File: src/rtl/dspuva_pkg.sv
// Shared definitions for the DSPuva MAC coprocessor: opcode encodings and FSM states.
package dspuva_pkg;

  localparam logic [1:0] OP_MUL = 2'b00;
  localparam logic [1:0] OP_MAC = 2'b01;
  localparam logic [1:0] OP_MSU = 2'b10;
  localparam logic [1:0] OP_CLR = 2'b11;

  typedef enum logic [1:0] {
    S_IDLE = 2'd0,
    S_MUL  = 2'd1,
    S_ACC  = 2'd2,
    S_OUT  = 2'd3
  } state_t;

endpackage

File: src/rtl/dspuva_mac_sat.sv
// Combinational round-half-up, arithmetic shift by SH, then clamp (or wrap) IW bits down to OW bits.
module dspuva_mac_sat #(
  parameter int IW = 41,
  parameter int OW = 40,
  parameter int SH = 0
) (
  input  logic [IW-1:0] din,
  input  logic          sat_en,
  output logic [OW-1:0] dout
);

  localparam int RW = IW + 1;
  // Half an LSB of the shifted result; collapses to zero when SH is zero.
  localparam logic [RW-1:0] RND = (RW'(1) << SH) >> 1;

  logic signed [RW-1:0] rnd_sum;
  logic signed [RW-1:0] shifted;
  logic                 fits;

  always_comb begin
    rnd_sum = $signed({din[IW-1], din}) + $signed(RND);
    shifted = rnd_sum >>> SH;
    fits    = (&shifted[RW-1:OW-1]) | ~(|shifted[RW-1:OW-1]);
    if (fits || !sat_en) begin
      dout = shifted[OW-1:0];
    end else if (shifted[RW-1]) begin
      dout = {1'b1, {(OW-1){1'b0}}};
    end else begin
      dout = {1'b0, {(OW-1){1'b1}}};
    end
  end

endmodule

File: src/rtl/dspuva_mac.sv
// Digit-serial signed multiply-accumulate engine with MUL/MAC/MSU/CLR, optional saturation
// and a rounded Q-format DOUT view of the accumulator.
module dspuva_mac
  import dspuva_pkg::*;
#(
  parameter int DW   = 16,
  parameter int AW   = 40,
  parameter int NIB  = 4,
  parameter int FRAC = DW - 1
) (
  input  logic          CLK,
  input  logic          RESET,
  input  logic          IN_VALID,
  output logic          IN_READY,
  input  logic [1:0]    OP,
  input  logic          SAT,
  input  logic [DW-1:0] A,
  input  logic [DW-1:0] B,
  output logic          OUT_VALID,
  input  logic          OUT_READY,
  output logic [AW-1:0] ACC_OUT,
  output logic [DW-1:0] DOUT,
  output logic          OVF,
  output state_t        DBG_STATE
);

  localparam int K  = DW / NIB;
  localparam int CW = (K > 1) ? $clog2(K) : 1;
  localparam int PW = 2 * DW;

  state_t        state, state_nxt;
  logic [DW-1:0] a_q, b_q;
  logic [1:0]    op_q;
  logic          sat_q;
  logic [PW-1:0] pp;
  logic [CW-1:0] cnt;
  logic [AW-1:0] acc_q, acc_nxt;
  logic [DW-1:0] dout_q, dout_nxt;
  logic          ovf_q;

  logic [NIB-1:0] digit;
  logic [PW-1:0]  digit_x, b_x, term;
  logic [AW:0]    p_x, acc_x, sum;
  logic           sum_ovf;

  // Handshakes: a transfer happens on a rising edge where valid and ready are both high;
  // requests are only taken in IDLE and results are held in OUT until OUT_READY.
  always_ff @(posedge CLK) begin
    if (RESET) state <= S_IDLE;
    else       state <= state_nxt;
  end

  always_comb begin
    state_nxt = state;
    IN_READY  = 1'b0;
    OUT_VALID = 1'b0;
    case (state)
      S_IDLE: begin
        IN_READY = 1'b1;
        if (IN_VALID) state_nxt = (OP == OP_CLR) ? S_ACC : S_MUL;
      end
      S_MUL:   if (cnt == CW'(K - 1)) state_nxt = S_ACC;
      S_ACC:   state_nxt = S_OUT;
      S_OUT: begin
        OUT_VALID = 1'b1;
        if (OUT_READY) state_nxt = S_IDLE;
      end
      default: state_nxt = S_IDLE;
    endcase
  end

  // The top digit of A is taken as signed so the serial product is exact for negative A.
  always_comb begin
    digit   = a_q[cnt*NIB +: NIB];
    digit_x = (cnt == CW'(K - 1)) ? {{(PW-NIB){digit[NIB-1]}}, digit}
                                  : {{(PW-NIB){1'b0}}, digit};
    b_x     = {{DW{b_q[DW-1]}}, b_q};
    term    = (b_x * digit_x) << (cnt * NIB);
  end

  always_comb begin
    p_x   = {{(AW+1-PW){pp[PW-1]}}, pp};
    acc_x = {acc_q[AW-1], acc_q};
    case (op_q)
      OP_MUL:  sum = p_x;
      OP_MAC:  sum = acc_x + p_x;
      OP_MSU:  sum = acc_x - p_x;
      default: sum = '0;
    endcase
    sum_ovf = sum[AW] ^ sum[AW-1];
  end

  dspuva_mac_sat #(.IW(AW + 1), .OW(AW), .SH(0)) u_acc_sat (
    .din    (sum),
    .sat_en (sat_q),
    .dout   (acc_nxt)
  );

  dspuva_mac_sat #(.IW(AW), .OW(DW), .SH(FRAC)) u_dout_sat (
    .din    (acc_nxt),
    .sat_en (1'b1),
    .dout   (dout_nxt)
  );

  always_ff @(posedge CLK) begin
    if (RESET) begin
      a_q    <= '0;
      b_q    <= '0;
      op_q   <= OP_MUL;
      sat_q  <= 1'b0;
      pp     <= '0;
      cnt    <= '0;
      acc_q  <= '0;
      dout_q <= '0;
      ovf_q  <= 1'b0;
    end else begin
      case (state)
        S_IDLE: begin
          if (IN_VALID) begin
            a_q   <= A;
            b_q   <= B;
            op_q  <= OP;
            sat_q <= SAT;
            pp    <= '0;
            cnt   <= '0;
          end
        end
        S_MUL: begin
          pp  <= pp + term;
          cnt <= cnt + 1'b1;
        end
        S_ACC: begin
          acc_q  <= acc_nxt;
          dout_q <= dout_nxt;
          ovf_q  <= (op_q == OP_CLR) ? 1'b0 : (ovf_q | sum_ovf);
        end
        default: ;
      endcase
    end
  end

  assign ACC_OUT   = acc_q;
  assign DOUT      = dout_q;
  assign OVF       = ovf_q;
  assign DBG_STATE = state;

endmodule
File: config.mk
export PLATFORM = ihp-sg13g2
export DESIGN_NAME = dspuva_mac
export DESIGN_NICKNAME = d
export VERILOG_FILES = /design/src/rtl/dspuva_pkg.sv /design/src/rtl/dspuva_mac_sat.sv /design/src/rtl/dspuva_mac.sv
export SDC_FILE = /design/constraint.sdc
export NUM_CORES = 1
export LEC_CHECK = 0
export BUFFER_PORTS_ARGS = -buffer_cell sg13g2_buf_2
export CAP_MARGIN = 20
export CORE_ASPECT_RATIO = 0.6
export CORE_MARGIN = 25
export CORE_UTILIZATION = 58
export DETAILED_ROUTE_END_ITERATION = 12
export PLACE_DENSITY = 0.87
export SLEW_MARGIN = 20
export SYNTH_ARGS = -nofsm -noshare
export SYNTH_HDL_FRONTEND = slang
export SYNTH_HIERARCHICAL = 1
export SYNTH_SLANG_ARGS = --single-unit
File: constraint.sdc
create_clock -name CLK -period 6.4 [get_ports CLK]
set_clock_uncertainty 0.05 [all_clocks]
set_input_delay 0.64 -clock CLK [delete_from_list [all_inputs] [get_ports CLK]]
set_output_delay 0.64 -clock CLK [all_outputs]
set_load 0.1 [all_outputs]
File: ihp-sg13g2_excerpts/config.mk
# Excerpt of ihp-sg13g2/config.mk
# A value set with ?= is a default, which the design's own settings replace.
export DONT_USE_CELLS += \
sg13g2_lgcp_1 \
sg13g2_sighold \
sg13g2_slgcp_1 \
sg13g2_dfrbp_2
export CORE_MARGIN ?= 17.5
export PLACE_DENSITY ?= 0.65
export MIN_ROUTING_LAYER    ?= Metal2
export MAX_ROUTING_LAYER    ?= Metal5
File: ihp-sg13g2_excerpts/tech.lef
# Excerpt of ihp-sg13g2/lef/sg13g2_tech.lef
LAYER Metal2
  TYPE ROUTING ;
  DIRECTION VERTICAL ;
  PITCH 0.48 ;
  WIDTH 0.20 ;
END Metal2
LAYER Metal3
  TYPE ROUTING ;
  DIRECTION HORIZONTAL ;
  PITCH 0.42 ;
  WIDTH 0.20 ;
END Metal3
LAYER Metal4
  TYPE ROUTING ;
  DIRECTION VERTICAL ;
  PITCH 0.48 ;
  WIDTH 0.20 ;
END Metal4
LAYER Metal5
  TYPE ROUTING ;
  DIRECTION HORIZONTAL ;
  PITCH 0.42 ;
  WIDTH 0.20 ;
END Metal5
# Excerpt of ihp-sg13g2/lef/sg13g2_stdcell.lef
SITE CoreSite
  CLASS CORE ;
  SIZE 0.48 BY 3.78 ;
END CoreSite
File: ihp-sg13g2_excerpts/setRC.tcl
# Excerpt of ihp-sg13g2/setRC.tcl
# Resistance in kohm and capacitance in pF, per um of wire. Final timing uses extracted values instead.
set_layer_rc -layer Metal2 -resistance 2.53519E-03 -capacitance 1.69121E-04
set_layer_rc -layer Metal3 -resistance 1.54329E-03 -capacitance 1.82832E-04
set_layer_rc -layer Metal4 -resistance 6.31424E-04 -capacitance 1.66454E-04
set_layer_rc -layer Metal5 -resistance 6.84051E-04 -capacitance 8.57431E-05
set_wire_rc -signal -resistance 2.07259E-03 -capacitance 1.73072E-04
set_wire_rc -clock -resistance 2.48603E-03 -capacitance 1.44812E-04
File: ihp-sg13g2_excerpts/cells.lib
/* An excerpt, not the whole library; the values are those that the flow read. Cells: for some kinds
   of gate, the type with the most instances after synthesis of the first run. It also covers part
   of the worst setup path after layout of the first run. Delay tables are given for some arcs of
   that path. Other cells, attributes and tables are omitted. */
/* ihp-sg13g2/lib/sg13g2_stdcell_typ_1p20V_25C.lib */
library (sg13g2_stdcell_typ_1p20V_25C) {
  delay_model : table_lookup;
  capacitive_load_unit (1,pf);
  leakage_power_unit : "1pW";
  time_unit : "1ns";
  voltage_unit : "1V";
  nom_temperature : 25;
  nom_voltage : 1.2;
  operating_conditions (sg13g2_stdcell_typ_1p20V_25C) {
    process : 1;
    temperature : 25;
    voltage : 1.2;
  }
  lu_table_template (TIMING_DELAY_7x7ds1) {
    variable_1 : input_net_transition;
    variable_2 : total_output_net_capacitance;
  }
  cell (sg13g2_a21oi_1) {
    area : 9.072;
    cell_leakage_power : 114.477;
    pin (Y) {
      direction : "output";
      function : "!((A1*A2)+B1)";
    }
    pin (A1) {
      direction : "input";
      capacitance : 0.00301392;
    }
    pin (A2) {
      direction : "input";
      capacitance : 0.00304949;
    }
    pin (B1) {
      direction : "input";
      capacitance : 0.00287829;
    }
  }
  cell (sg13g2_buf_1) {
    area : 7.2576;
    cell_leakage_power : 110.317;
    pin (X) {
      direction : "output";
      function : "A";
    }
    pin (A) {
      direction : "input";
      capacitance : 0.00226339;
    }
  }
  cell (sg13g2_nand2_1) {
    area : 7.2576;
    cell_leakage_power : 81.2456;
    pin (Y) {
      direction : "output";
      function : "!(A*B)";
    }
    pin (A) {
      direction : "input";
      capacitance : 0.00288593;
    }
    pin (B) {
      direction : "input";
      capacitance : 0.00297812;
    }
  }
  cell (sg13g2_nor2_2) {
    area : 10.8864;
    pin (Y) {
      direction : "output";
      function : "!(A+B)";
      timing () {
        related_pin : "B";
        timing_sense : negative_unate;
        timing_type : combinational;
        cell_fall (TIMING_DELAY_7x7ds1) {
          index_1 ("0.0186, 0.0966, 0.174, 0.3294, 0.6408, 1.263, 2.5074");
          index_2 ("0.001, 0.0234, 0.039, 0.0648, 0.108, 0.18, 0.3");
          values ( \
            "0.0197571, 0.0476104, 0.0650549, 0.0937577, 0.141823, 0.221673, 0.354802", \
            "0.0386333, 0.0870498, 0.10944, 0.141944, 0.191559, 0.271936, 0.405015", \
            "0.0485818, 0.112864, 0.141504, 0.180362, 0.23623, 0.320312, 0.454285", \
            "0.060578, 0.150354, 0.188545, 0.239802, 0.308881, 0.40617, 0.549165", \
            "0.0757694, 0.202549, 0.257308, 0.327136, 0.420615, 0.5438, 0.714947", \
            "0.0931214, 0.270547, 0.349765, 0.451501, 0.580804, 0.751288, 0.973879", \
            "0.108972, 0.352664, 0.46555, 0.612956, 0.803258, 1.04346, 1.35258" \
          );
        }
      }
    }
    pin (A) {
      direction : "input";
      capacitance : 0.00580332;
    }
    pin (B) {
      direction : "input";
      capacitance : 0.00560432;
    }
  }
  cell (sg13g2_o21ai_1) {
    area : 9.072;
    cell_leakage_power : 126.64;
    pin (Y) {
      direction : "output";
      function : "!((A1+A2)*B1)";
      timing () {
        related_pin : "A2";
        timing_sense : negative_unate;
        timing_type : combinational;
        cell_fall (TIMING_DELAY_7x7ds1) {
          index_1 ("0.0186, 0.0966, 0.174, 0.3294, 0.6408, 1.263, 2.5074");
          index_2 ("0.001, 0.0234, 0.039, 0.0648, 0.108, 0.18, 0.3");
          values ( \
            "0.0393224, 0.133673, 0.19786, 0.304057, 0.481726, 0.777599, 1.27088", \
            "0.0625656, 0.168741, 0.233757, 0.340186, 0.518086, 0.81456, 1.30742", \
            "0.0752713, 0.197652, 0.26575, 0.373535, 0.551716, 0.848064, 1.34173", \
            "0.0903018, 0.244209, 0.320506, 0.435625, 0.617644, 0.914489, 1.40805", \
            "0.105905, 0.314431, 0.408094, 0.540585, 0.739224, 1.04678, 1.54334", \
            "0.119384, 0.412472, 0.536391, 0.703169, 0.938571, 1.28172, 1.80436", \
            "0.127418, 0.532428, 0.707497, 0.935265, 1.23622, 1.65535, 2.25106" \
          );
        }
      }
    }
    pin (A1) {
      direction : "input";
      capacitance : 0.00337155;
    }
    pin (A2) {
      direction : "input";
      capacitance : 0.0033406;
    }
    pin (B1) {
      direction : "input";
      capacitance : 0.00320963;
    }
  }
}
; ---- Yosys cells after proc, flatten, opt, wreduce, memory -nomap -nowiden
; Index checks and enable logic that the tools add are counted.
[classes]
n_addsub = 5
n_mul = 1
n_eq_ne = 11
shift = 2
muxes = 18
n_bitwise = 6
reduce_logical = 12
[ops]
columns = cell, n
row1 = $pmux 41 s3, 1
row2 = $mux 40, 2
row3 = $mux 32, 2
row4 = $pmux 32 s2, 1
row5 = $add 40x16->41 const B, 1
row6 = $add 40x32->41, 1
row7 = $sub 40x32->41, 1
row8 = $add 32x32->32, 1
row9 = $mul 16x32->32, 1
row10 = $mux 16, 2
row11 = $shl 32x4->32, 1
row12 = $shiftx 16x5->4, 1
row13 = $eq 2x2->1 const B, 6
row14 = $reduce_and 11->1, 1
row15 = $reduce_or 11->1, 1
row16 = $mux 2, 5
row17 = $pmux 2 s4, 1
row18 = $ne 2x2->1 const B, 3
row19 = $reduce_and 2->1, 3
row20 = $eq 2x1->1 const B, 2
row21 = $logic_not 2->1, 2
row22 = $pmux 2 s2, 1
row23 = $mux 1, 3
row24 = $or 1x1->1, 3
row25 = 8 further kinds, 9
[word_totals]
reg_bits = 128
in_bits = 39
out_inout_bits = 61
elab_cells = 65

; ---- Longest topological paths before layout
; Gate-level depths: netlist of the first run.
[depth]
depth_word = 12
mapped_depth = 59
depth_no_buf = 44

; ---- Hierarchy
; The synthesis of the first run kept the hierarchy.
[by_module_without_submodules]
columns = module, instances, cells_per_inst, area_per_inst_um2
row1 = dspuva_mac, 1, 2816, 32652.7
row2 = dspuva_mac_sat at u_acc_sat, 1, 134, 1217.5
row3 = dspuva_mac_sat at u_dout_sat, 1, 83, 881.8

; ---- Least setup slack after synthesis of the first run
; Ideal clock, no wire load.
[synth_path]
path_kind = register -> register
startpoint = register acc_q[0] (netlist: ACC_OUT[0])
endpoint = register dout_q[6] (netlist: DOUT[6])
setup_time_ps = 126
arrival_time_ps = 6319
required_ps = 6224
setup_slack_ps = -96
path_stages_with_launch = 54
synth_period_minus_slack_ps = 6496
path_cell_list = dfrbpq_1 > buf_1 > a221oi_1 > o21ai_1 > nand3_1 > a221oi_1 > o21ai_1 > and4_1 > buf_1 > nor3_1 > nor4_1 > a221oi_1 > o21ai_1 > a21oi_1 > o21ai_1 > a21oi_1 > a21o_1 > nand4_1 > (+18 left out) > nand3_1 > buf_1 > mux2_1 > xnor2_1 > o21ai_1 > and2_1 > buf_8 > buf_4 > nor2_1 > o21ai_1 > nand4_1 > or4_1 > a21oi_1 > nor2_2 > buf_8 > o21ai_1 > nand2_1 > a21oi_1
[synth_via]
elab_chain_len = 12
[synth_rtl]
columns = item, line
row1 = start: declaration, dspuva_mac.sv:37  ; logic [AW-1:0] acc_q, acc_nxt;
row2 = start signal: assignment, dspuva_mac.sv:133  ; acc_q <= acc_nxt;
row3 = $sub 40x32->41 / $add 40x32->41 (equally long branches), "dspuva_mac.sv:87, dspuva_mac.sv:86"
row4 = $pmux 41 s3 *, dspuva_mac.sv:84  ; case (op_q)
row5 = named net sum[39], dspuva_mac.sv:43  ; logic [AW:0] p_x, acc_x, sum;
row6 = $reduce_or 2->1, dspuva_mac_sat.sv:23  ; fits = (&shifted[RW-1:OW-1]) | ~(|shifted[RW-1:OW-1]);
row7 = $not 1->1, dspuva_mac_sat.sv:23
row8 = $or 1x1->1 *, dspuva_mac_sat.sv:23
row9 = $logic_or 1x1->1 *, dspuva_mac_sat.sv:24  ; if (fits || !sat_en) begin
row10 = $mux 40 *, dspuva_mac_sat.sv:24
row11 = named net acc_nxt[15], dspuva_mac.sv:37
row12 = $add 40x16->41 *, dspuva_mac_sat.sv:21  ; rnd_sum = $signed({din[IW-1], din}) + $signed(RND);
row13 = $reduce_or 11->1, dspuva_mac_sat.sv:23
row14 = $not 1->1, dspuva_mac_sat.sv:23
row15 = $or 1x1->1, dspuva_mac_sat.sv:23
row16 = $mux 16 *, dspuva_mac_sat.sv:24
row17 = named net dout_nxt[6], dspuva_mac.sv:38  ; logic [DW-1:0] dout_q, dout_nxt;
row18 = end signal: assignment, dspuva_mac.sv:134  ; dout_q <= dout_nxt;
row19 = end: declaration, dspuva_mac.sv:38
; Mark *: on every way through the listed nets, which the timed path passes. The rest lies on a longest branch.
; A chain may end at the register's enable or synchronous reset.

; ---- Worst setup path in the final report of the first run
[layout_path]
startpoint = register pp[1]
endpoint = register dout_q[1] (netlist: DOUT[1])
[layout_via]
elab_chain_len = 12
[layout_rtl]
columns = item, line
row1 = start: declaration, dspuva_mac.sv:35  ; logic [PW-1:0] pp;
row2 = start signal: assignment, dspuva_mac.sv:129  ; pp <= pp + term;
row3 = $sub 40x32->41 / $add 40x32->41 (equally long branches), "dspuva_mac.sv:87, dspuva_mac.sv:86"
row4 = $pmux 41 s3 *, dspuva_mac.sv:84
row5 = named net sum[39], dspuva_mac.sv:43
row6 = $reduce_or 2->1, dspuva_mac_sat.sv:23
row7 = $not 1->1, dspuva_mac_sat.sv:23
row8 = $or 1x1->1 *, dspuva_mac_sat.sv:23
row9 = $logic_or 1x1->1 *, dspuva_mac_sat.sv:24
row10 = $mux 40 *, dspuva_mac_sat.sv:24
row11 = named net acc_nxt[36], dspuva_mac.sv:37
row12 = $add 40x16->41 *, dspuva_mac_sat.sv:21
row13 = $reduce_or 11->1, dspuva_mac_sat.sv:23
row14 = $not 1->1, dspuva_mac_sat.sv:23
row15 = $or 1x1->1, dspuva_mac_sat.sv:23
row16 = $mux 16 *, dspuva_mac_sat.sv:24
row17 = named net dout_nxt[1], dspuva_mac.sv:38
; Marked as above.

; ---- The excerpt's cells in the synthesized netlist of the first run
[synth_cell_usage]
columns = cell, n, area_um2
row1 = nand2_1, 479, 3476.4
row2 = o21ai_1, 316, 2866.8
row3 = a21oi_1, 262, 2376.9
row4 = buf_1, 262, 1901.5
row5 = nor2_2, 18, 196.0
row6 = types not in the excerpt (37), 1696, 23934.5
row7 = total, 3033, 34751.9

; ---- Slew, load and delay along the final worst setup path of the first run
; With extracted wires. A load is pins plus wire; the timer also models wire resistance, so a delay can differ from the table's value at that load.
[layout_launch]
path_kind = register -> register
launch_clock_arrival_ns = 0.2917
[layout_path_arcs]
columns = cell, pins, edges, input_wire_delay_ns, input_transition_ns, output_load_pF, arc_delay_ns, out_arrival_ns
row1 = dfrbpq_2, CLK->Q, rise->rise, 0.0000, 0.0196, 0.0244, 0.2042, 0.4960
row2 = buf_8, A->X, rise->rise, 0.0005, 0.0611, 0.0238, 0.0854, 0.5819
row3 = nand3b_1, C->Y, rise->fall, 0.0003, 0.0267, 0.0074, 0.1018, 0.6840
row4 = a21oi_2, A1->Y, fall->rise, 0.0001, 0.0930, 0.0057, 0.0808, 0.7649
row5 = o21ai_1, A2->Y, rise->fall, 0.0001, 0.0528, 0.0188, 0.1282, 0.8932
row6 = buf_1, A->X, fall->fall, 0.0004, 0.1357, 0.0096, 0.1175, 1.0111
row7 = a21oi_2, A1->Y, fall->rise, 0.0002, 0.0414, 0.0130, 0.0862, 1.0974
row8 = a221oi_1, C1->Y, rise->fall, 0.0001, 0.0915, 0.0052, 0.0622, 1.1597
row9 = buf_2, A->X, fall->fall, 0.0000, 0.0808, 0.0163, 0.1107, 1.2705
row10 = o21ai_1, A2->Y, fall->rise, 0.0003, 0.0384, 0.0087, 0.1209, 1.3917
row11 = and4_2, A->X, rise->rise, 0.0001, 0.1190, 0.0240, 0.2325, 1.6243
row12 = nor3_2, C->Y, rise->fall, 0.0002, 0.0821, 0.0079, 0.0505, 1.6750
row13 = (+28 left out), --, --, --, --, --, --, --
row14 = buf_1, A->X, rise->rise, 0.0003, 0.0867, 0.0225, 0.1420, 5.3870
row15 = nor2_2, B->Y, rise->fall, 0.0004, 0.0992, 0.0058, 0.0494, 5.4368
row16 = o21ai_1, A1->Y, fall->rise, 0.0000, 0.0498, 0.0230, 0.2336, 5.6705
row17 = and4_1, C->X, rise->rise, 0.0005, 0.2525, 0.0056, 0.2205, 5.8915
row18 = nand4_1, D->Y, rise->fall, 0.0001, 0.0506, 0.0061, 0.1341, 6.0256
row19 = buf_2, A->X, fall->fall, 0.0001, 0.1236, 0.0175, 0.1284, 6.1541
row20 = a21oi_2, B1->Y, fall->rise, 0.0004, 0.0415, 0.0072, 0.0666, 6.2211
row21 = nor2_2, A->Y, rise->fall, 0.0000, 0.0635, 0.0217, 0.0715, 6.2927
row22 = buf_8, A->X, fall->fall, 0.0003, 0.0656, 0.0312, 0.0962, 6.3891
row23 = o21ai_1, A2->Y, fall->rise, 0.0002, 0.0280, 0.0136, 0.1511, 6.5405
row24 = nand2_2, A->Y, rise->fall, 0.0003, 0.1701, 0.0115, 0.0930, 6.6337
row25 = a21oi_2, A2->Y, fall->rise, 0.0002, 0.0825, 0.0036, 0.0816, 6.7155
[layout_capture]
arrival_time_ns = 6.7155
required_ns = 6.5238
setup_slack_ns = -0.1917

==> run summary, run 1 <==
Num CTS Buffers = 49
First DRT Iteration DRCs = 2,230
Critical Path Sink Type = flip-flop
Critical path startpoint category = flip-flop
Crit path top cell by count = o21ai_1
Final Cycle Share = 1.030
Mapped Area = 0.03475 mm^2
Vias in the first global route = 20,640
Placed inst area = 0.03526 mm^2
Reg-to-reg setup timing slack = -0.19 ns
Hpwl dp = 68.87 mm
Metal3 WL = 40.08 mm
Routed wl Metal4 = 9.493 mm
Worst endpoint required time = 6.52 ns
Largest net degree at the start of global routing = 17
Via density = 6.811
Clk sinks = 128
Share of cells above drive strength 1 = 0.09685
First-pass GRT wire length = 134.0 mm
Worst min path class = flip-flop to flip-flop
Least-Margin Pin Slew = 0.6441 ns
CP delay by family, top = compound AO/OA/AOI/OAI gates
Die Span X = 366.0 um
Later-pin clock latency in the skew report = 0.30 ns
Initial antenna violation count = 0
Maxcap violations = 0
P&R area growth vs syn = 13.23%
Pre-CTS setup slack = -0.3196 ns
Min Hold Slack = 0.2493 ns
Nets = 3,437
Via count = 23,140
Die footprint = 0.08770 mm^2
Tap cells = 0
Top FF cell, synth = dfrbpq_1
Slowest stage delay, CP = 0.23 ns
Pins over their fanout limit = 1
Pwr Total = 4354 uW
RSZ-0062 raised after global routing = yes
Antenna viol nets, final = 0
Routability cong. = 0.5833
Avg Inst Size Synth = 11.46 um^2
CP arrival = 6.72 ns
Grt total ovfl = 0
Worst-path clk slew = 0.02 ns
Finished Core Util = 0.6737
Kind of critical path = flip-flop to flip-flop
Final Slew Violations = 0
CP max stage cell = and4_2
Status = finished with violations
Clk pwr share = 0.344
Final worst setup slack = -0.1917 ns
Core area = 0.05841 mm^2
Int Pwr = 2866 uW
Wire per inst = 26.81 um
Drc violations = 0
Synth cell types = 42
Warning count from the yosys run = 5
Leak Pwr = 1.458 uW
Sw Share = 0.3413
GRT Overall Usage = 0.1241
Slew headroom = 0.7431
Final setup viols = 16
PwrDens = 110.6 mW/mm^2
Sequential-to-total area share from yosys stat = 0.1804
CP bufs+invs = 7
Failing checks = fanout limit, setup timing
Root buffer cell = buf_16
Post-Synthesis Cells = 3,033
Comb pwr share = 0.380
Worst Path Max Fanout = 7
Metal2 wire length = 40.32 mm
Flop pwr share = 0.276
Inserted Diodes = 0
Max Root-Sink Buffers = 3
Fmax = 0.1517 GHz
Cts hold-fix bufs = 0
Routed wire length = 91.08 mm
Number of buffers added on ports = 99
Maximum vdd drop = 4.765 mV
Net Sw Power = 1486 uW
Final Hold Fails = 0
Starting Density = 0.5950
Final instance area = 0.03935 mm^2
First-pass DRT Iterations = 7
Num rows = 49
I/O Pins = 100
Die height = 239.6 um
Synth Register Bits = 128
Crit path time final = 6.592 ns
CTS tree = done
H-Tree Level Count = 5
cells in the mapped netlist (all sizes together) (16+ instances only):
| library cell | n | area, um^2 |
|---|---|---|
| o21ai | 316 | 2867 |
| a22oi | 77 | 835.3 |
| xor2 | 75 | 1089 |
| nor3 | 76 | 704.0 |
| nand2 | 481 | 3498 |
| or2 | 34 | 308.4 |
| a21o | 81 | 1029 |
| and3 | 29 | 368.3 |
| nand2b | 46 | 417.3 |
| nor4 | 16 | 217.7 |
| a221oi | 55 | 798.3 |
| nor2 | 256 | 1923 |
| a21oi | 272 | 2522 |
| buf | 383 | 3478 |
| nand3 | 96 | 870.9 |
| and2 | 69 | 626.0 |
| xnor2 | 254 | 3687 |
| dfrbpq | 128 | 6271 |
| inv | 106 | 578.8 |
| nand4 | 35 | 381.0 |
| mux2 | 50 | 909.0 |
| nor2b | 40 | 370.1 |
repair_timing:
item | 4_1_cts | 5_1_grt
gates resized for setup | 12 | 95
pin swaps | 17 | 137
setup buffers | 26 | 162
setup endpoints to repair | 20 | 30
gates cloned | 0 | 0
cell type report:
| class | instances | area (um^2) |
|---|---|---|
| clock buffer | 50 | 2230 |
| fill | 2800 | 19060 |
| inverter | 106 | 578.8 |
| multi-input combinational | 2415 | 24720 |
| sequential | 128 | 6283 |
| tie | 132 | 958.0 |
| timing repair buffer | 566 | 4589 |
flip-flops by register name, indices dropped and copies added, names as in the netlist:
register   cells
a_q           16
DBG_STATE      2
ACC_OUT       40
b_q           16
OVF            1
DOUT          16
op_q           2
cnt            2
sat_q          1
pp            32
power groups by stage:
stage | Clock (uW) | Combinational (uW) | Sequential, uW
after detailed placement | 0 | 1440 | 1210
after floorplan | 0 | 1080 | 1280
after global placement | 0 | 1380 | 1200
after global routing | 1540 | 1760 | 1210
final | 1500 | 1650 | 1200
after CTS | 1500 | 1480 | 1200
placed cells by master (no fill, tap or decap), types with 68 or more instances in the layout:
master	n
a21o_1	81
a21oi_1	241
a22oi_1	77
and2_1	68
buf_1	398
buf_2	152
dfrbpq_1	121
inv_1	105
nand2_1	473
nand3_1	96
nor2_1	229
o21ai_1	316
tiehi	132
xnor2_1	254
xor2_1	75
routing by layer:
layer | part of all wire | track usage | vias to the layer above
Metal4 | 0.10 | 0.006275 | 90
Metal2 | 0.44 | 0.2855 | 10430
Metal3 | 0.44 | 0.2084 | 1761
Metal1 | - | - | 10850
Metal5 | 0.013 | 0.003239 | -
kinds of logic after synthesis:
kind of cell | count (synthesis) | share of synthesized area
simple gates | 1226 | 0.2975
mux | 59 | 0.03602
buf+inv | 489 | 0.1167
compound gates | 801 | 0.2317
flops | 128 | 0.1804
xor+xnor | 329 | 0.1374
other cells | 1 | 0.0002088
path summary, 6_finish.rpt:
path,from,end,cells after the start
worst max-delay path,pp[1]$_SDFFE_PP0P_,DOUT[1]$_SDFFE_PP0P_,51
worst min-delay path,b_q[9]$_SDFFE_PP0P_,b_q[9]$_SDFFE_PP0P_,2
worst max register to register,pp[1]$_SDFFE_PP0P_,DOUT[1]$_SDFFE_PP0P_,51
worst min register to register,b_q[9]$_SDFFE_PP0P_,b_q[9]$_SDFFE_PP0P_,2
worst reg2reg max path, delay by kind of cell, from the launching register on:
family          cells  stage delay, ns
compound gates     24            2.85
xor+xnor            1            0.10
buf+inv             7            0.82
flops               1            0.20
mux                 1            0.15
simple gates       18            2.28
stage by stage:
| stage | setup TNS (ns) | std cells |
|---|---|---|
| 5_1_grt | -8.739 | 3397 |
| 2_1_floorplan | 0 | 3164 |
| 3_3_place_gp | 0 | 3162 |
| 6_report | -2.162 | 3397 |
| 4_1_cts | 0 | 3238 |
| 3_5_place_dp | -4.127 | 3162 |
(Power assumes the default switching activity.)
==> run 2, diff against run 1 <==
Settings changed: ABC_AREA set to 1, PLACE_DENSITY 0.87 to 0.84.
Clock period 6.4 ns to 6.2 ns, I/O delays scaled along.
==> run 2 against run 1 <==
The run still ends with fanout limit, setup timing unresolved. Register-to-register slack lost 0.76 ns. Count of clock-buffer cells in the layout is the same. Via count shrank 20%. Critical path depth grew 22. Sequential cell count is the same. Non-clock buffer count shrank 199. Synthesized area shrank 16%. Global-route usage shrank 1.7 points. Core utilization grew 1.5 points. Cell count shrank 11%. Total power grew 42%. Sequential share of layout area grew 2.6 points. Critical path type unchanged. Largest cell class unchanged. Highest routed layer unchanged.
==> run summary, run 2 <==
Crit path time final = 7.155 ns (was 6.592 ns)
Drc violations = 0 (unchanged)
Final Slew Violations = 0 (unchanged)
Critical path startpoint category = flip-flop (unchanged)
I/O Pins = 100 (unchanged)
First-pass GRT wire length = 101.7 mm (was 134.0 mm)
Later-pin clock latency in the skew report = 0.30 ns (about the same)
Worst endpoint required time = 6.31 ns (was 6.52 ns)
Critical Path Sink Type = flip-flop (unchanged)
Leak Pwr = 1.179 uW (was 1.458 uW)
Core area = 0.04899 mm^2 (was 0.05841 mm^2)
Worst Path Max Fanout = 7 (unchanged)
Final Hold Fails = 0 (unchanged)
Crit path top cell by count = nand2_2 (was o21ai_1)
Max Root-Sink Buffers = 3 (unchanged)
Mapped Area = 0.02904 mm^2 (was 0.03475 mm^2)
Hold path cells = 2 (unchanged)
Most frequent cells in the layout = nand2_1, inv_1, buf_1 (was nand2_1, buf_1, o21ai_1)
Warning count from the yosys run = 5 (unchanged)
Number of buffers added on ports = 99 (unchanged)
Grt total ovfl = 0 (unchanged)
Failing checks = fanout limit, setup timing (unchanged)
H-Tree Level Count = 5 (unchanged)
Commonest non-fill, non-tap cell in the layout = nand2_1 (unchanged)
Final setup viols = 16 (unchanged)
CTS tree = done (unchanged)
Hold Path End = a_q[6]$_SDFFE_PP0P_ (was b_q[9]$_SDFFE_PP0P_)
Pins over their fanout limit = 1 (unchanged)
Kind of critical path = flip-flop to flip-flop (unchanged)
Num rows = 45 (was 49)
Largest cells by area after synthesis = dfrbpq_1, nand2_1, xnor2_1 (was dfrbpq_1, xnor2_1, nand2_1)
R2R Path Start = pp[0]$_SDFFE_PP0P_ (was pp[1]$_SDFFE_PP0P_)
HP Start = a_q[6]$_SDFFE_PP0P_ (was b_q[9]$_SDFFE_PP0P_)
Worst-path clk slew = 0.02 ns (about the same)
Least-Margin Pin Slew = 0.4318 ns (was 0.6441 ns)
Wire per inst = 22.56 um (was 26.81 um)
CP max stage cell = o21ai_1 (was and4_2)
Sequential-to-total area share from yosys stat = 0.2160 (was 0.1804)
CP arrival = 7.27 ns (was 6.72 ns)
Die height = 223.3 um (was 239.6 um)
Final worst setup slack = -0.9554 ns (was -0.1917 ns)
Slew headroom = 0.8278 (was 0.7431)
Root buffer cell = buf_16 (unchanged)
Fmax = 0.1398 GHz (was 0.1517 GHz)
Synth top area share = 0.2160 (was 0.1804)
PwrDens = 183.4 mW/mm^2 (was 110.6 mW/mm^2)
Reg2reg end = DOUT[2]$_SDFFE_PP0P_ (was DOUT[1]$_SDFFE_PP0P_)
RSZ-0062 raised after global routing = yes (unchanged)
Starting Density = 0.5927 (was 0.5950)
Routed wire length = 68.46 mm (was 91.08 mm)
Clk sinks = 128 (unchanged)
Routability cong. = 0.5235 (was 0.5833)
Most common cell in the synthesized netlist = nand2_1 (unchanged)
Maximum vdd drop = 6.170 mV (was 4.765 mV)
Tap cells = 0 (unchanged)
Die footprint = 0.07567 mm^2 (was 0.08770 mm^2)
Synth cell types = 36 (was 42)
Inserted Diodes = 0 (unchanged)
Final Cycle Share = 1.154 (was 1.030)
First-pass DRT Iterations = 5 (was 7)
Placed Instances = 2,875 (was 3,162)
Via count = 18,440 (was 23,140)
Status = finished with violations (unchanged)
P&R area growth vs syn = 16.27% (was 13.23%)
Vias in the first global route = 16,700 (was 20,640)
Post-Synthesis Cells = 2,638 (was 3,033)
Slowest stage delay, CP = 0.20 ns (was 0.23 ns)
First DRT Iteration DRCs = 1,351 (was 2,230)
Die Span X = 338.9 um (was 366.0 um)
Largest net degree at the start of global routing = 17 (unchanged)
Share of cells above drive strength 1 = 0.1460 (was 0.09685)
Nets = 3,074 (was 3,437)
Synth Register Bits = 128 (unchanged)
Non-Filler Instances = 3,034 (was 3,397)
Reg-to-reg setup timing slack = -0.96 ns (was -0.19 ns)
Yosys top cell by area = dfrbpq_1 (unchanged)
Initial antenna violation count = 0 (unchanged)
R2R depth = 73 (was 51)
GRT Overall Usage = 0.1073 (was 0.1241)
Avg Inst Size Synth = 11.01 um^2 (was 11.46 um^2)
Top FF cell, synth = dfrbpq_1 (unchanged)
Antenna viol nets, final = 0 (unchanged)
Min Hold Slack = 0.2396 ns (was 0.2493 ns)
Synth cell count leaders = nand2_1, inv_1, a21oi_1 (was nand2_1, o21ai_1, a21oi_1, buf_1, xnor2_1)
Via density = 6.077 (was 6.811)
Max reg flops = 40 (unchanged)
Worst min path class = flip-flop to flip-flop (unchanged)
Pwr Total = 6192 uW (was 4354 uW)
Num CTS Buffers = 49 (unchanged)
Maxcap violations = 0 (unchanged)
Hpwl dp = 50.27 mm (was 68.87 mm)
==> run 2: cell type report <==
cell class              instances  area (um^2)
tie cells                     129        936.2
flip-flops and latches        128         6278
multi-input cells            2018        19360
clock buffers                  50         2230
repair buffers                367         2987
fillers                      2393        15230
inverters                     342         1972
==> run 2: stage by stage <==
step / utilization / setup slack (ns) / cell area (um^2) / TNS (ns)
2_1_floorplan: - / 0.02528 / 29970 / 0
3_3_place_gp: 0.6181 / -0.08031 / 30280 / -0.7046
3_5_place_dp: 0.6181 / -0.6067 / 30280 / -8.495
4_1_cts: 0.6718 / -0.5101 / 32910 / -7.395
5_1_grt: 0.6891 / -1.357 / 33760 / -21.16
6_report: 0.6891 / -0.9554 / 33760 / -14.84
==> run 2: routing by layer <==
layer,routed length (um),track usage,vias to the layer above
Metal5,209,0,-
Metal4,5931,0.004380,40
Metal3,29670,0.1790,1088
Metal2,32650,0.2532,8189
Metal1,-,-,9122
==> run 2: report_power, final <==
group,switching (uW),internal [uW]
clock,414,1140
combinational,2150,1120
sequential,77.8,1280
total,2640,3550
==> run 2: cell families after synthesis <==
| kind of cell | after synthesis | synth area share |
|---|---|---|
| AND/OR/NAND/NOR | 1249 | 0.3617 |
| flip-flops | 128 | 0.2160 |
| buffers and inverters | 491 | 0.1274 |
| XOR/XNOR | 255 | 0.1275 |
| other | 1 | 0.0002500 |
| AO/OA/AOI/OAI | 514 | 0.1672 |
==> run 2: worst max-delay path: cells and delay by family (launching register included) <==
family,cells,cell delay (ns)
AOI/OAI and AO/OA,9,1.05
and+or+nand+nor,44,4.09
buffers and inverters,18,1.40
DFF,1,0.19
xor gates and xnor gates,2,0.19
==> run 2: how the worst max path moves through the flow <==
| stage | start | endpoint | slack [ns] | cells past startpoint |
|---|---|---|---|---|
| after floorplan | op_q[0]$_SDFFE_PP0P_ | DOUT[9]$_SDFFE_PP0P_ | 0.03 | 74 |
| after global placement | op_q[0]$_SDFFE_PP0P_ | DOUT[13]$_SDFFE_PP0P_ | -0.08 | 70 |
| after detailed placement | op_q[0]$_SDFFE_PP0P_ | DOUT[13]$_SDFFE_PP0P_ | -0.61 | 70 |
| after CTS | pp[0]$_SDFFE_PP0P_ | DOUT[12]$_SDFFE_PP0P_ | -0.51 | 79 |
| after global routing | pp[0]$_SDFFE_PP0P_ | DOUT[2]$_SDFFE_PP0P_ | -1.36 | 71 |
| final | pp[0]$_SDFFE_PP0P_ | DOUT[2]$_SDFFE_PP0P_ | -0.96 | 73 |
==> run 2: repair_timing <==
item,in CTS,in global routing
pin swaps,11,55
setup endpoints to repair,16,28
gates resized for setup,10,103
setup buffers,48,63
hold buffers,0,0
hold endpoints to repair,0,0
==> run 3, diff against run 2 <==
Settings changed: GPL_TIMING_DRIVEN set to 0.
==> run 3 against run 2 <==
The run still ends with fanout limit, setup timing unresolved. Sequential share of layout area decreased by 0.97 points. Worst setup slack worse by 0.40 ns. Count of clock-buffer cells in the layout is the same. Critical path depth up 2. Register-to-register slack worse by 0.40 ns. Hold slack got worse by 0.0035 ns. Critical path type unchanged. Fmax fell by 5.3%. Largest cell class unchanged. Sequential cell count did not move. Total power rose by 4.3%. Clock power is essentially flat.
==> run summary, run 3 (synthesis results as in run 2) <==
Status = finished with violations (unchanged)
Failing checks = fanout limit, setup timing (unchanged)
Flop pwr share = 0.206 (was 0.219)
Via count = 19,600 (was 18,440)
CP delay by family, top = simple AND/OR/NAND/NOR gates (unchanged)
Metal2 wire length = 35.50 mm (was 32.65 mm)
Cts hold-fix bufs = 0 (unchanged)
Pwr Total = 6456 uW (was 6192 uW)
Worst-path clk slew = 0.02 ns (about the same)
Maximum vdd drop = 10.30 mV (was 6.170 mV)
Die footprint = 0.07567 mm^2 (unchanged)
Slowest stage delay, CP = 0.17 ns (was 0.20 ns)
Final instance area = 0.03561 mm^2 (was 0.03376 mm^2)
Finished Core Util = 0.7268 (was 0.6891)
Number of buffers added on ports = 98 (was 99)
Clk pwr share = 0.242 (was 0.252)
Worst endpoint required time = 6.31 ns (about the same)
Largest net degree at the start of global routing = 17 (unchanged)
CTS tree = done (unchanged)
Pins over their fanout limit = 1 (unchanged)
Worst min path class = flip-flop to flip-flop (unchanged)
CP arrival = 7.67 ns (was 7.27 ns)
Wire per inst = 25.79 um (was 22.56 um)
Antenna viol nets, final = 0 (unchanged)
Comb pwr share = 0.552 (was 0.529)
Routed wl Metal4 = 8.090 mm (was 5.931 mm)
Max Root-Sink Buffers = 3 (unchanged)
Int Pwr = 3678 uW (was 3549 uW)
Drc violations = 0 (unchanged)
Crit path time final = 7.554 ns (was 7.155 ns)
Reg2reg end = DOUT[8]$_SDFFE_PP0P_ (was DOUT[2]$_SDFFE_PP0P_)
First-pass DRT Iterations = 5 (unchanged)
Kind of critical path = flip-flop to flip-flop (unchanged)
Die height = 223.3 um (unchanged)
P&R area growth vs syn = 22.63% (was 16.27%)
Vias in the first global route = 17,350 (was 16,700)
Hpwl dp = 59.65 mm (was 50.27 mm)
Critical path startpoint category = flip-flop (unchanged)
Hold path cells = 2 (unchanged)
Final worst setup slack = -1.354 ns (was -0.9554 ns)
Grt total ovfl = 0 (unchanged)
Reg-to-reg setup timing slack = -1.35 ns (was -0.96 ns)
PwrDens = 181.3 mW/mm^2 (was 183.4 mW/mm^2)
Root buffer cell = buf_16 (unchanged)
Via density = 6.185 (was 6.077)
Least-Margin Pin Slew = 0.4215 ns (was 0.4318 ns)
Placed inst area = 0.03144 mm^2 (was 0.03028 mm^2)
I/O Pins = 100 (unchanged)
Nets = 3,209 (was 3,074)
CP max stage cell = o21ai_1 (unchanged)
Starting Density = 0.5927 (unchanged)
Hold Path End = a_q[3]$_SDFFE_PP0P_ (was a_q[6]$_SDFFE_PP0P_)
R2R depth = 75 (was 73)
HP Start = a_q[3]$_SDFFE_PP0P_ (was a_q[6]$_SDFFE_PP0P_)
CP bufs+invs = 20 (was 18)
Die Span X = 338.9 um (unchanged)
RSZ-0062 raised after global routing = yes (unchanged)
Pre-CTS setup slack = -1.860 ns (was -0.6067 ns)
First DRT Iteration DRCs = 1,648 (was 1,351)
Leak Pwr = 1.105 uW (was 1.179 uW)
Tap cells = 0 (unchanged)
Sw Share = 0.4301 (was 0.4267)
GRT Overall Usage = 0.1256 (was 0.1073)
Share of cells above drive strength 1 = 0.1628 (was 0.1460)
Core area = 0.04899 mm^2 (unchanged)
Final Hold Fails = 0 (unchanged)
Final Cycle Share = 1.218 (was 1.154)
Final Slew Violations = 0 (unchanged)
Final setup viols = 17 (was 16)
Maxcap violations = 0 (unchanged)
Commonest non-fill, non-tap cell in the layout = nand2_1 (unchanged)
Num rows = 45 (unchanged)
Worst Path Max Fanout = 8 (was 7)
Critical Path Sink Type = flip-flop (unchanged)
Routability cong. = 0.5355 (was 0.5235)
H-Tree Level Count = 5 (unchanged)
First-pass GRT wire length = 114.7 mm (was 101.7 mm)
Num CTS Buffers = 49 (unchanged)
Fillers = 2,254 (was 2,393)
Placed Instances = 2,944 (was 2,875)
Fmax = 0.1324 GHz (was 0.1398 GHz)
Routed wire length = 81.73 mm (was 68.46 mm)
Net Sw Power = 2776 uW (was 2642 uW)
R2R Path Start = pp[0]$_SDFFE_PP0P_ (unchanged)
Initial antenna violation count = 0 (unchanged)
Crit path top cell by count = nand2_2 (unchanged)
Max reg flops = 40 (unchanged)
Later-pin clock latency in the skew report = 0.30 ns (about the same)
Inserted Diodes = 0 (unchanged)
Non-Filler Instances = 3,169 (was 3,034)
Slew headroom = 0.8319 (was 0.8278)
Clk sinks = 128 (unchanged)
Most frequent cells in the layout = nand2_1, buf_1, inv_1 (was nand2_1, inv_1, buf_1)
Metal3 WL = 36.57 mm (was 29.67 mm)
==> run 3: how the worst max path moves through the flow <==
stage | slack (ns) | endpoint | start | cells past startpoint
2_1_floorplan | 0.03 | DOUT[9]$_SDFFE_PP0P_ | op_q[0]$_SDFFE_PP0P_ | 74
3_3_place_gp | -1.01 | DOUT[11]$_SDFFE_PP0P_ | pp[1]$_SDFFE_PP0P_ | 70
3_5_place_dp | -1.86 | DOUT[11]$_SDFFE_PP0P_ | op_q[0]$_SDFFE_PP0P_ | 76
4_1_cts | -1.01 | DOUT[7]$_SDFFE_PP0P_ | pp[1]$_SDFFE_PP0P_ | 76
5_1_grt | -1.73 | DOUT[11]$_SDFFE_PP0P_ | pp[0]$_SDFFE_PP0P_ | 74
6_report | -1.35 | DOUT[8]$_SDFFE_PP0P_ | pp[0]$_SDFFE_PP0P_ | 75
==> run 3: cell type report <==
class	instances	area [um^2]	share of cell area
repair buffers	353	2967	0.08332
plain buffers	149	1822	0.05116
flip-flops and latches	128	6274	0.1762
clock buffers	50	2230	0.06263
tie cells	129	936.2	0.02629
multi-input cells	2018	19390	0.5445
inverters	342	1989	0.05585
==> run 3: what timing repair did <==
| action | 4_1_cts | 5_1_grt |
|---|---|---|
| pin swaps | 22 | 82 |
| setup endpoints to repair | 17 | 44 |
| setup buffers | 62 | 123 |
| resized for setup | 30 | 129 |
==> run 3: power groups by stage <==
stage | logic [uW] | registers (uW) | clock network (uW)
2_1_floorplan | 2070 | 1540 | 0
3_3_place_gp | 2740 | 1330 | 0
3_5_place_dp | 2930 | 1330 | 0
4_1_cts | 3040 | 1330 | 1560
5_1_grt | 3770 | 1340 | 1610
6_report | 3560 | 1330 | 1560
==> run 3: stage by stage <==
| stage | hold slack [ns] | setup TNS, ns |
|---|---|---|
| finish | 0.2361 | -21.07 |
| global route | 0.2582 | -27.85 |
| CTS | 0.2379 | -15.53 |
| detailed placement | 0.2317 | -27.32 |
| global placement | 0.2278 | -15.35 |
| floorplan | 0.2160 | 0 |
==> run 3: worst reg2reg max path, delay by kind of cell, from the launching register on <==
family	cells	stage delay (ns)
xor+xnor	2	0.29
flops	1	0.16
buf+inv	20	1.60
compound gates	9	1.05
simple gates	44	4.30
==> run 3: per-layer routing <==
layer	up-vias	part of all wire	global-route usage
Metal1	9395	-	-
Metal2	8713	0.43	0.2779
Metal3	1379	0.45	0.2204
Metal4	113	0.099	0.004491
Metal5	-	0.019	0.004768
